===== config.mk =====
export PLATFORM = ihp-sg13g2
export DESIGN_NAME = fetch_issue_unit_flat
export DESIGN_NICKNAME = d
export VERILOG_FILES = /design/src/rtl/fetch_issue_unit_if.sv /design/src/rtl/fetch_issue_unit.sv /design/src/flat_wrapper.sv
export SDC_FILE = /design/constraint.sdc
export NUM_CORES = 1
export LEC_CHECK = 0
export ABC_AREA = 1
export BUFFER_PORTS_ARGS = -buffer_cell sg13g2_buf_2
export CORE_ASPECT_RATIO = 0.6
export CORE_MARGIN = 20
export CORE_UTILIZATION = 60
export CTS_CLUSTER_DIAMETER = 200
export DETAILED_ROUTE_END_ITERATION = 8
export PLACE_DENSITY = 0.87
export SYNTH_ARGS = -nofsm -noshare
export SYNTH_HDL_FRONTEND = slang
export SYNTH_SLANG_ARGS = --single-unit

===== constraint.sdc =====
create_clock -name clk -period 1.6 [get_ports clk]
set_input_delay 0.32 -clock clk [delete_from_list [all_inputs] [get_ports clk]]
set_output_delay 0.32 -clock clk [all_outputs]
set_load 0.02 [all_outputs]

===== src/rtl/fetch_issue_unit_if.sv =====
// rtl/fetch_issue_unit_if.sv - imem read, decode handshake and redirect signals of the fetch/issue front end
interface fetch_issue_unit_if #(
    parameter int INSTR_W = 16,
    parameter int PC_W    = 10
);
    logic               imem_rd_en;
    logic [PC_W-1:0]    imem_addr;
    logic [INSTR_W-1:0] imem_rdata;
    logic               dec_valid;
    logic               dec_ready;
    logic [INSTR_W-1:0] dec_instr;
    logic [8:0]         dec_opcode;
    logic [PC_W-1:0]    dec_pc;
    logic               redirect_valid;
    logic [PC_W-1:0]    redirect_pc;
    logic               halted;

    modport master (
        output imem_rd_en, imem_addr, dec_valid, dec_instr, dec_opcode, dec_pc, halted,
        input  imem_rdata, dec_ready, redirect_valid, redirect_pc
    );

    modport slave (
        input  imem_rd_en, imem_addr, dec_valid, dec_instr, dec_opcode, dec_pc, halted,
        output imem_rdata, dec_ready, redirect_valid, redirect_pc
    );
endinterface


===== src/rtl/fetch_issue_unit.sv =====
// rtl/fetch_issue_unit.sv - PC, 1-cycle imem fetch, 2-entry issue FIFO with redirect flush
// Optional HLT stop: define HALT_DETECT_EN.
module fetch_issue_unit #(
    parameter int         INSTR_W  = 16,
    parameter int         PC_W     = 10,
    parameter int         RESET_PC = 0,
    parameter logic [8:0] NOP_OP   = 9'b101
) (
    input  logic clk,
    input  logic rst_n,
    fetch_issue_unit_if.master bus
);
    localparam logic [PC_W-1:0] RESET_PC_V = PC_W'(RESET_PC);

    logic [PC_W-1:0]    r_pc;
    logic [PC_W-1:0]    r_req_pc;
    logic               r_req_epoch;
    logic               r_epoch;
    logic               r_inflight;
    logic [1:0]         r_count;
    logic [INSTR_W-1:0] r_instr0;
    logic [INSTR_W-1:0] r_instr1;
    logic [PC_W-1:0]    r_ipc0;
    logic [PC_W-1:0]    r_ipc1;

    logic               w_valid;
    logic               w_pop;
    logic               w_push;
    logic               w_issue;
    logic               w_halted;
    logic [2:0]         w_occ;

    assign w_valid = (r_count != 2'd0);
    assign w_pop   = w_valid & bus.dec_ready;

    // Every in-flight read owns a FIFO slot, so the FIFO can never overflow.
    assign w_occ   = {1'b0, r_count} + {2'b00, r_inflight} - {2'b00, w_pop};
    assign w_issue = rst_n & ~bus.redirect_valid & ~w_halted & (w_occ < 3'd2);

    // Returns from a stale epoch, or arriving after a halt, are discarded.
    assign w_push  = r_inflight & (r_req_epoch == r_epoch) & ~bus.redirect_valid & ~w_halted;

`ifdef HALT_DETECT_EN
    logic r_halted;

    always_ff @(posedge clk or negedge rst_n) begin
        if (!rst_n) begin
            r_halted <= 1'b0;
        end else if (bus.redirect_valid) begin
            r_halted <= 1'b0;
        end else if (w_push && (bus.imem_rdata[INSTR_W-1 -: 9] == 9'h1FF)) begin
            r_halted <= 1'b1;
        end
    end

    assign w_halted = r_halted;
`else
    assign w_halted = 1'b0;
`endif

    always_ff @(posedge clk or negedge rst_n) begin
        if (!rst_n) begin
            r_pc        <= RESET_PC_V;
            r_req_pc    <= '0;
            r_req_epoch <= 1'b0;
            r_epoch     <= 1'b0;
            r_inflight  <= 1'b0;
        end else begin
            r_inflight <= w_issue;
            if (w_issue) begin
                r_req_pc    <= r_pc;
                r_req_epoch <= r_epoch;
                r_pc        <= r_pc + PC_W'(1);
            end
            if (bus.redirect_valid) begin
                r_pc    <= bus.redirect_pc;
                r_epoch <= ~r_epoch;
            end
        end
    end

    // Shift-register FIFO: entry 0 is always the head shown to decode.
    always_ff @(posedge clk or negedge rst_n) begin
        if (!rst_n) begin
            r_count  <= 2'd0;
            r_instr0 <= '0;
            r_instr1 <= '0;
            r_ipc0   <= '0;
            r_ipc1   <= '0;
        end else if (bus.redirect_valid) begin
            r_count <= 2'd0;
        end else begin
            case ({w_push, w_pop})
                2'b01: begin
                    r_instr0 <= r_instr1;
                    r_ipc0   <= r_ipc1;
                    r_count  <= r_count - 2'd1;
                end
                2'b10: begin
                    if (r_count == 2'd0) begin
                        r_instr0 <= bus.imem_rdata;
                        r_ipc0   <= r_req_pc;
                    end else begin
                        r_instr1 <= bus.imem_rdata;
                        r_ipc1   <= r_req_pc;
                    end
                    r_count <= r_count + 2'd1;
                end
                2'b11: begin
                    if (r_count == 2'd1) begin
                        r_instr0 <= bus.imem_rdata;
                        r_ipc0   <= r_req_pc;
                    end else begin
                        r_instr0 <= r_instr1;
                        r_ipc0   <= r_ipc1;
                        r_instr1 <= bus.imem_rdata;
                        r_ipc1   <= r_req_pc;
                    end
                end
                default: ;
            endcase
        end
    end

    assign bus.imem_rd_en = w_issue;
    assign bus.imem_addr  = r_pc;
    assign bus.dec_valid  = w_valid;
    assign bus.dec_instr  = w_valid ? r_instr0 : '0;
    assign bus.dec_opcode = w_valid ? r_instr0[INSTR_W-1 -: 9] : NOP_OP;
    assign bus.dec_pc     = w_valid ? r_ipc0 : '0;
    assign bus.halted     = w_halted;
endmodule


===== src/flat_wrapper.sv =====
// flat-port wrapper written by rule: the top's interface ports become plain ports
module fetch_issue_unit_flat 
#(
    parameter int         INSTR_W  = 16,
    parameter int         PC_W     = 10,
    parameter int         RESET_PC = 0,
    parameter logic [8:0] NOP_OP   = 9'b101
)
  (clk, rst_n, bus_imem_rd_en, bus_imem_addr, bus_dec_valid, bus_dec_instr, bus_dec_opcode, bus_dec_pc, bus_halted, bus_imem_rdata, bus_dec_ready, bus_redirect_valid, bus_redirect_pc);
  fetch_issue_unit_if #(.INSTR_W(INSTR_W), .PC_W(PC_W)) bus_i ();
  input  logic clk;
  input  logic rst_n;
  output wire logic [$bits(bus_i.imem_rd_en)-1:0] bus_imem_rd_en;
  output wire logic [$bits(bus_i.imem_addr)-1:0] bus_imem_addr;
  output wire logic [$bits(bus_i.dec_valid)-1:0] bus_dec_valid;
  output wire logic [$bits(bus_i.dec_instr)-1:0] bus_dec_instr;
  output wire logic [$bits(bus_i.dec_opcode)-1:0] bus_dec_opcode;
  output wire logic [$bits(bus_i.dec_pc)-1:0] bus_dec_pc;
  output wire logic [$bits(bus_i.halted)-1:0] bus_halted;
  input wire logic [$bits(bus_i.imem_rdata)-1:0] bus_imem_rdata;
  input wire logic [$bits(bus_i.dec_ready)-1:0] bus_dec_ready;
  input wire logic [$bits(bus_i.redirect_valid)-1:0] bus_redirect_valid;
  input wire logic [$bits(bus_i.redirect_pc)-1:0] bus_redirect_pc;
  assign bus_imem_rd_en = bus_i.imem_rd_en;
  assign bus_imem_addr = bus_i.imem_addr;
  assign bus_dec_valid = bus_i.dec_valid;
  assign bus_dec_instr = bus_i.dec_instr;
  assign bus_dec_opcode = bus_i.dec_opcode;
  assign bus_dec_pc = bus_i.dec_pc;
  assign bus_halted = bus_i.halted;
  assign bus_i.imem_rdata = bus_imem_rdata;
  assign bus_i.dec_ready = bus_dec_ready;
  assign bus_i.redirect_valid = bus_redirect_valid;
  assign bus_i.redirect_pc = bus_redirect_pc;
  fetch_issue_unit #(.INSTR_W(INSTR_W), .PC_W(PC_W), .RESET_PC(RESET_PC), .NOP_OP(NOP_OP)) u_core (.clk(clk), .rst_n(rst_n), .bus(bus_i));
endmodule

Word level (Yosys, flattened, before mapping)
Index checks and enable logic that the tools add are counted.
{"block": "op_classes", "n_addsub": 5, "n_lt_le_gt_ge": 1, "eq_ne": 8, "mux": 19, "n_bitwise": 7, "reduce_logical": 8}
{"cell": "two-way mux 16 bit", "count": 5}
{"cell": "two-way mux 10 bit", "count": 7}
{"cell": "one-hot mux 16 bit (3 select lines)", "count": 1}
{"cell": "one-hot mux 16 bit (2 select lines)", "count": 1}
{"cell": "one-hot mux 10 bit (3 select lines)", "count": 1}
{"cell": "one-hot mux 10 bit (2 select lines)", "count": 1}
{"cell": "adder 10 x 1 -> 10 bit (second input constant)", "count": 1}
{"cell": "two-way mux 9 bit", "count": 1}
{"cell": "nonzero test 2 bit", "count": 3}
{"cell": "nonzero test 3 bit", "count": 2}
{"cell": "AND 1 bit", "count": 5}
{"cell": "== test 2 x 1 -> 1 bit (second input constant)", "count": 2}
{"cell": "== test 2 bit (second input constant)", "count": 2}
{"cell": "!= test 2 bit (second input constant)", "count": 2}
{"cell": "one-hot mux 2 bit (2 select lines)", "count": 1}
{"cell": "AND reduction 4 bit", "count": 1}
{"cell": "adder 2 x 1 -> 3 bit", "count": 1}
{"cell": "< comparator 3 x 2 -> 1 bit (second input constant)", "count": 1}
{"cell": "AND reduction 3 bit", "count": 1}
{"cell": "subtractor 3 x 1 -> 3 bit", "count": 1}
{"cell": "adder 2 x 1 -> 2 bit (second input constant)", "count": 1}
{"cell": "logical NOT 2 bit", "count": 1}
{"cell": "two-way mux 2 bit", "count": 1}
{"cell": "!= test 2 x 1 -> 1 bit (second input constant)", "count": 1}
{"cell": "3 further kinds", "count": 4}
{"block": "word_totals", "reg_bits": 77, "inputBits": 30, "output_inout_bits": 48, "wordCells": 58}

Longest topological paths before layout
Gate-level depths: netlist of the first run.
{"block": "depth", "word_depth": 7, "mapped_depth": 12, "depth_no_buf": 10}

Least setup slack after synthesis of the first run
Ideal clock, no wire load.
{"block": "synth_timing", "path_type": "flip-flop to output port", "start": "register u_core.r_count[1]", "end": "output port bus_dec_opcode[1]", "t_arrival_ps": 894, "required_ps": 1280, "setup_slack_ps": 386, "stages_incl_launch_ff": 6, "path_buffers": 3, "path_cell_list": "dfrbpq_1 nor2_1 buf_1 buf_1 nor2b_1 buf_1"}
{"block": "synth_between", "elab_chain_cells": 2}
{"element": "start: declaration", "line_no": "fetch_issue_unit.sv:20", "text": "logic [1:0] r_count;"}
{"element": "start signal: assignment", "line_no": "fetch_issue_unit.sv:97", "text": "r_count <= r_count - 2'd1;"}
{"element": "start signal: assignment", "line_no": "fetch_issue_unit.sv:107", "text": "r_count <= r_count + 2'd1;"}
{"element": "nonzero test 2 bit", "line_no": "fetch_issue_unit.sv:33", "text": "assign w_valid = (r_count != 2'd0);"}
{"element": "two-way mux 9 bit", "line_no": "fetch_issue_unit.sv:129", "text": "assign bus.dec_opcode = w_valid ? r_instr0[INSTR_W-1 -: 9] : NOP_OP;"}
{"element": "end: declaration", "line_no": "flat_wrapper.sv:17", "text": "output wire logic [$bits(bus_i.dec_opcode)-1:0] bus_dec_opcode;"}
No other way between the ends.

Final worst setup path of the first run
Ends and elaborated chain as after synthesis.

==> results of run 1 <==
-- sequential cells by signal, summed over array words and instances (netlist names) --
| register | cells |
|---|---|
| u_core.r_instr0 | 16 |
| u_core.r_instr1 | 16 |
| u_core.bus.imem_addr | 10 |
| u_core.r_ipc0 | 10 |
| u_core.r_ipc1 | 10 |
| u_core.r_req_pc | 10 |
| u_core.r_count | 2 |
| u_core.r_epoch | 1 |
| u_core.r_inflight | 1 |
| u_core.r_req_epoch | 1 |
-- worst register-to-register path, stage delays in order, from the launching register on --
cell and delay (ns):
sg13g2_dfrbpq_1 0.22, sg13g2_nor2_1 0.12, sg13g2_inv_1 0.12, sg13g2_nand3_1 0.07, sg13g2_nand2_2 0.09, sg13g2_inv_2 0.11
sg13g2_buf_2 0.11, sg13g2_buf_1 0.17, sg13g2_buf_1 0.12, sg13g2_nand2_1 0.06, sg13g2_o21ai_1 0.04
-- metal layers --
layer	GRT usage	vias up	wire, um
Metal5	0	-	0
Metal3	0.137	93	6110
Metal4	0.00201	0	514
Metal2	0.218	1526	7390
Metal1	-	1722	-
-- cell usage in the layout (no fill, tap or decap), drive strengths merged --
| cell type | synthesis | routed |
|---|---|---|
| xnor2 | 1 | 1 |
| nor2b | 26 | 26 |
| xor2 | 2 | 2 |
| nand4 | 1 | 1 |
| inv | 47 | 50 |
| o21ai | 62 | 62 |
| mux2 | 2 | 2 |
| nand3b | 1 | 1 |
| a22oi | 3 | 3 |
| dfrbpq | 77 | 77 |
| nor2 | 39 | 39 |
| buf | 30 | 149 |
| nand2 | 102 | 102 |
| nor3 | 1 | 1 |
| tielo | 1 | 1 |
| nand2b | 1 | 1 |
| nand3 | 16 | 16 |
| a21oi | 35 | 35 |
-- cells by family (layout without fill, tap and decap cells) --
group	after synthesis	after routing	synth area share
flops	77	77	0.540
buf+inv	77	199	0.0935
xor+xnor	3	3	0.00623
other cells	1	1	0.00104
compound gates	100	100	0.131
simple gates	187	187	0.223
mux	2	2	0.00519
-- stage by stage --
stage / std cells / power (mW) / area [um^2] / hold WS [ns] / setup WS, ns
after detailed placement: 549 / 4.77 / 7730 / 0.280 / 0.155
after global placement: 547 / 4.69 / 7720 / 0.277 / 0.253
after floorplan: 447 / 4.37 / 6990 / 0.265 / 0.386
final: 569 / 6.91 / 8500 / 0.199 / 0.142
after global routing: 569 / 7.17 / 8500 / 0.197 / 0.0216
after CTS: 569 / 6.93 / 8500 / 0.184 / 0.0550
-- report_power, final --
group / total (mW) / internal [mW] / switching (mW)
clock network: 2.13 / 1.50 / 0.627
registers: 3.62 / 3.40 / 0.217
logic: 1.16 / 0.482 / 0.679
-- area by class of cell --
| class | count | area, um^2 | area share |
|---|---|---|---|
| clock inverters | 3 | 16.3 | 0.00192 |
| flip-flops and latches | 77 | 3770 | 0.444 |
| clock buffers | 17 | 749 | 0.0882 |
| inverters | 47 | 279 | 0.0329 |
| tie cells | 1 | 7.26 | 0.000854 |
| repair buffers | 132 | 1120 | 0.132 |
| multi-input cells | 292 | 2550 | 0.300 |
-- worst min-delay path by stage --
stage | from | endpoint | slack [ns] | depth (start not counted)
floorplan | u_core.r_ipc0[0]$_DFFE_PN0P_ | u_core.r_ipc0[0]$_DFFE_PN0P_ | 0.27 | 2
global placement | u_core.r_ipc0[0]$_DFFE_PN0P_ | u_core.r_ipc0[0]$_DFFE_PN0P_ | 0.28 | 2
detailed placement | u_core.r_instr0[11]$_DFFE_PN0P_ | u_core.r_instr0[11]$_DFFE_PN0P_ | 0.28 | 2
CTS | bus_redirect_pc[1] | u_core.bus.imem_addr[1]$_DFFE_PN0P_ | 0.18 | 3
global route | bus_redirect_pc[1] | u_core.bus.imem_addr[1]$_DFFE_PN0P_ | 0.20 | 3
finish | bus_redirect_pc[1] | u_core.bus.imem_addr[1]$_DFFE_PN0P_ | 0.20 | 3
-- repair_timing --
item	in CTS	in global routing
setup endpoints to repair	0	16
setup buffers	0	0
gates resized for setup	0	2
==> qor.txt, run 1 <==
Post-CTS clock slew at the launch and capture registers of the worst setup and hold paths: 0.03 ns
Largest net degree at the start of global routing: 17
Synthesized flop and latch total: 77
Maximum fanout along the worst path: 7
Cell family with most CP delay: buffers and inverters
Layout Utilization: 0.772
CP required: 1.28 ns
Gp weighted congestion: 0.514
Violations in the final reports: fanout limit
Reg-to-reg endpoint: u_core.r_ipc0[4]$_DFFE_PN0P_
Area inside the core boundary: 11,000 um^2
Tightest Pin Transition: 0.239 ns
Via density per instance: 5.87
Critical path startpoint category: flip-flop
Critical path depth in cells: 5
Setup TNS after final layout: 0 ns
TritonCTS buffer count: 17
Initial Utilization: 0.634
Reported max-cap violation count: 0
Number of max-fanout violations in the final report: 1
Post-synthesis cell area: 6990 um^2
Critical register-to-register path startpoint: u_core.r_count[1]$_DFFE_PN0P_
Worst setup skew after layout: 0.00528 ns
Taps Inserted: 0
Final slew viol count: 0
Antenna-violating nets left: 0
Synth unique cells: 29
Total number of nets in the final design: 598
Main synth FF type: sg13g2_dfrbpq_1
Buffering stage count on the worst path with inverters included: 3
Highest-delay cell along the critical path: sg13g2_dfrbpq_1
Time the worst path needs with I/O delays and setup: 1.46 ns
Ordered cell list for the critical path: nor2_1 > buf_1 > buf_2 > nor2b_1 > buf_2
P per Cell Area: 812 nW/um^2
Critical Path Sink Type: primary output
Number of hold violations in the final report: 0
First drt pass iteration count: 4
Fraction of final layout cells with drive strength greater than 1: 0.246
Count of filler cells inserted in the layout: 440
Most repeated library cell on the critical path: sg13g2_buf_2
Final period utilization: 0.912
Sequential area share after synthesis: 0.540
Data arrival, critical path: 1.14 ns
End point of the critical path: bus_dec_opcode[1]
Max transition margin: 0.905
Detailed-route DRC error count: 0
Total GRT Usage: 0.0871
Top cell types by occurrence after synthesis: sg13g2_nand2_1, sg13g2_dfrbpq_1, sg13g2_o21ai_1, sg13g2_inv_1, sg13g2_a21oi_1
Post-synthesis cell type with the largest combined area: sg13g2_dfrbpq_1
Clock H-tree levels: 4
Type of the setup path with the least slack: flip-flop to primary output
Worst setup startpoint: u_core.r_count[1]$_DFFE_PN0P_
Die area: 22,200 um^2
Slowest stage delay, CP: 0.22 ns
Average cell area after synthesis: 15.6 um^2
RSZ-0062 raised after global routing: no
Later-pin clock latency in the skew report: 0.29 ns
Detailed Route WL: 14,000 um
Number of antenna violations at the first check in global routing: 0
Clk buf depth: 2
R2R depth: 10
Cell chosen for the clock root: sg13g2_buf_8
Final HPWL DP: 10,300 um
Number of cell rows: 21
Run status: finished, violations left
Via Count: 3,341
Net Count, Synth: 477
Number of sinks on the clock net: 77
# diodes: 0
Iteration-0 DRC Markers: 176
Global-route congestion overflow total: 0
Most common cell in the netlist: sg13g2_nand2_1
Gate Count Post-Synth: 447
Number of input and output port buffers inserted: 76
FMAX: 0.686 GHz
Leakage power: 230 nW
Die H: 124 um
Synth top area cells: sg13g2_dfrbpq_1, sg13g2_nand2_1, sg13g2_o21ai_1, sg13g2_a21oi_1, sg13g2_inv_1
Wire per inst: 24.6 um
P&R area growth vs syn: 21.7%
TritonCTS clock tree: done
Worst reg-to-reg setup slack: 0.25 ns
Ports: 78
Hold Path Class: input port to flip-flop
CTS Hold Bufs: 0
Yosys top cell area share: 0.540
Count of final setup violators: 0
Via count of the first global-routing pass: 3,425
Die outline width: 179 um
Worst ir drop on vdd: 19.5 mV
Global-route wire length before repair: 22,300 um
YS warnings: 1
Note: power is estimated with default switching activity, not from simulation.
==> inputs of run 2 (changes only) <==
--- a/config.mk
+++ b/config.mk
@@ -6,7 +6,7 @@
 export NUM_CORES = 1
 export LEC_CHECK = 0
 export ABC_AREA = 1
-export BUFFER_PORTS_ARGS = -buffer_cell sg13g2_buf_2
+export BUFFER_PORTS_ARGS = -buffer_cell sg13g2_buf_1
 export CORE_ASPECT_RATIO = 0.6
 export CORE_MARGIN = 20
 export CORE_UTILIZATION = 60
==> run 2 against run 1 <==
  * The run still ends with fanout limit unresolved
  * Core utilization down 1.6 points
  * Via count down 3.4%
  * Clock skew down 0.0029 ns
  * Cell count down 1.4%
  * Power down 1.2%
  * Critical path depth unchanged
  * Sequential power about the same
  * Clock power about the same
  * Register-to-register slack better by 0.04 ns
  * Sequential cell count unchanged
  * First-iteration DRC count down 22%
  * Fmax down 0.28%
  * Critical endpoint is now bus_dec_pc[7]
  * Largest power group unchanged
==> qor.txt, run 2 (synthesis gave the netlist of run 1 again) <==
Run status: finished, violations left
Violations in the final reports: fanout limit
Metal2 wire length: 7080 um
Max transition margin: 0.901
Maximum fanout along the worst path: 8
Number of input and output port buffers inserted: 76
Ports: 78
Metal4 wirelength from detailed routing: 294 um
First drt pass iteration count: 4
Via count of the first global-routing pass: 3,337
Post-CTS clock slew at the launch and capture registers of the worst setup and hold paths: 0.03 ns
Area inside the core boundary: 11,000 um^2
Tightest Pin Transition: 0.248 ns
Leading cell type in the layout, fill and taps excluded: sg13g2_buf_1
P&R area growth vs syn: 19.1%
Total GRT Usage: 0.0828
Number of hold violations in the final report: 0
Detailed Route WL: 13,300 um
Part of the power in combinational logic: 0.162
Tot Pwr: 6.82 mW
Count of final setup violators: 0
Via Count: 3,228
Multi-input logic area: 2560 um^2
Hold Path Class: input port to flip-flop
RSZ-0062 raised after global routing: no
# diodes: 0
Number of antenna violations at the first check in global routing: 0
Via density per instance: 5.75
Clk buf depth: 2
Fraction of power spent switching nets: 0.218
Die H: 124 um
Final slew viol count: 0
Critical path startpoint category: flip-flop
Number of max-fanout violations in the final report: 1
Largest net degree at the start of global routing: 17
R2R depth: 9
Most frequent cells in the layout: sg13g2_buf_1, sg13g2_nand2_1, sg13g2_dfrbpq_1
Setup slack after layout: 0.137 ns
Global-route wire length before repair: 21,100 um
Critical Path Sink Type: primary output
Final HPWL DP: 10,300 um
Fraction of final layout cells with drive strength greater than 1: 0.116
Number of sinks on the clock net: 77
Routed length on Metal3: 5870 um
Hold Path Cell Cnt: 3
Proportion of power drawn by flip-flops and latches: 0.530
Largest regs: u_core.r_instr0 x16, u_core.r_instr1 x16
CP required: 1.28 ns
Time the worst path needs with I/O delays and setup: 1.46 ns
Count of filler cells inserted in the layout: 460
Net switching power figure: 1.49 mW
Leakage power: 232 nW
Reported max-cap violation count: 0
Data arrival, critical path: 1.14 ns
Number of cell rows: 21
TritonCTS buffer count: 17
Initial Utilization: 0.634
TritonCTS clock tree: done
Antenna-violating nets left: 0
Cell chosen for the clock root: sg13g2_buf_8
Clock H-tree levels: 4
Worst setup timing slack at the placement stage: 0.157 ns
Highest metal used: Metal5
Cell Int Power: 5.34 mW
P per Cell Area: 820 nW/um^2
Later-pin clock latency in the skew report: 0.29 ns
Type of the setup path with the least slack: flip-flop to primary output
Part of the power in the clock network: 0.309
Die area: 22,200 um^2
Die outline width: 179 um
Global-route congestion overflow total: 0
Final period utilization: 0.914
Total number of nets in the final design: 590
Wire per inst: 23.6 um
Gp weighted congestion: 0.515
Setup TNS after final layout: 0 ns
Iteration-0 DRC Markers: 137
Flip-flop and latch area: 3770 um^2
Detailed-route DRC error count: 0
FMAX: 0.684 GHz
Taps Inserted: 0
CTS Hold Bufs: 0
Worst ir drop on vdd: 6.68 mV
Worst setup skew after layout: 0.00240 ns
## run 2: cell types whose count changed in the layout (fill, tap and decap cells not counted)
cell | before | now
sg13g2_buf_2 | 87 | 9
sg13g2_buf_1 | 44 | 112
sg13g2_buf_4 | 1 | 3
sg13g2_nor2_1 | 18 | 17
sg13g2_nor2_2 | 21 | 22
## run 2: through the flow
step / hold slack, ns / utilization / area, um^2 / std cells
2_1_floorplan: 0.265 / - / 6990 / 447
3_3_place_gp: 0.278 / 0.685 / 7550 / 541
3_5_place_dp: 0.280 / 0.685 / 7550 / 541
4_1_cts: 0.187 / 0.755 / 8310 / 561
5_1_grt: 0.194 / 0.755 / 8320 / 561
6_report: 0.205 / 0.755 / 8320 / 561
## run 2: cell type report
| cell class | count | share of cell area |
|---|---|---|
| flip-flops and latches | 77 | 0.453 |
| multi-input cells | 292 | 0.307 |
| repair buffers | 124 | 0.113 |
| clock buffers | 17 | 0.0901 |
| inverters | 47 | 0.0336 |
| clock inverters | 3 | 0.00196 |
| tie cells | 1 | 0.000872 |
## run 2: power groups by stage
stage | sequential [mW] | combinational (mW) | clock, mW
after floorplan | 3.58 | 0.784 | 0
after global routing | 3.65 | 1.23 | 2.20
after CTS | 3.61 | 1.10 | 2.12
after global placement | 3.61 | 1.03 | 0
after detailed placement | 3.63 | 1.08 | 0
final | 3.61 | 1.10 | 2.11
## run 2: critical path: stages, from the launching register on
cell and delay [ns]:
sg13g2_dfrbpq_1 0.23, sg13g2_nor2_2 0.13, sg13g2_buf_1 0.15, sg13g2_buf_2 0.16, sg13g2_nor2b_1 0.06, sg13g2_buf_1 0.12
## run 2: timing repair
item | CTS | global route
setup endpoints to repair | 8 | 17
endpoints found under the hold margin | 0 | 0
resized for setup | 1 | 2
setup buffers | 0 | 0
## run 2: path summary, 6_finish.rpt
check                                              startpoint                             endpoint  slack, ns
worst max-delay path            u_core.r_count[1]$_DFFE_PN0P_                        bus_dec_pc[7]       0.14
worst min-delay path                       bus_redirect_pc[1]  u_core.bus.imem_addr[1]$_DFFE_PN0P_       0.20
worst max register to register  u_core.r_count[0]$_DFFE_PN0P_  u_core.bus.imem_addr[9]$_DFFE_PN0P_       0.29
worst min register to register   u_core.r_ipc0[0]$_DFFE_PN0P_         u_core.r_ipc0[0]$_DFFE_PN0P_       0.29
max in group asynchronous                               rst_n  u_core.bus.imem_addr[3]$_DFFE_PN0P_       0.66
min in group asynchronous                               rst_n       u_core.r_instr0[0]$_DFFE_PN0P_       0.43
## run 2: layer usage
layer,vias to the layer above,GRT usage
Metal5,-,0
Metal2,1465,0.200
Metal1,1707,-
Metal4,2,0
Metal3,54,0.137
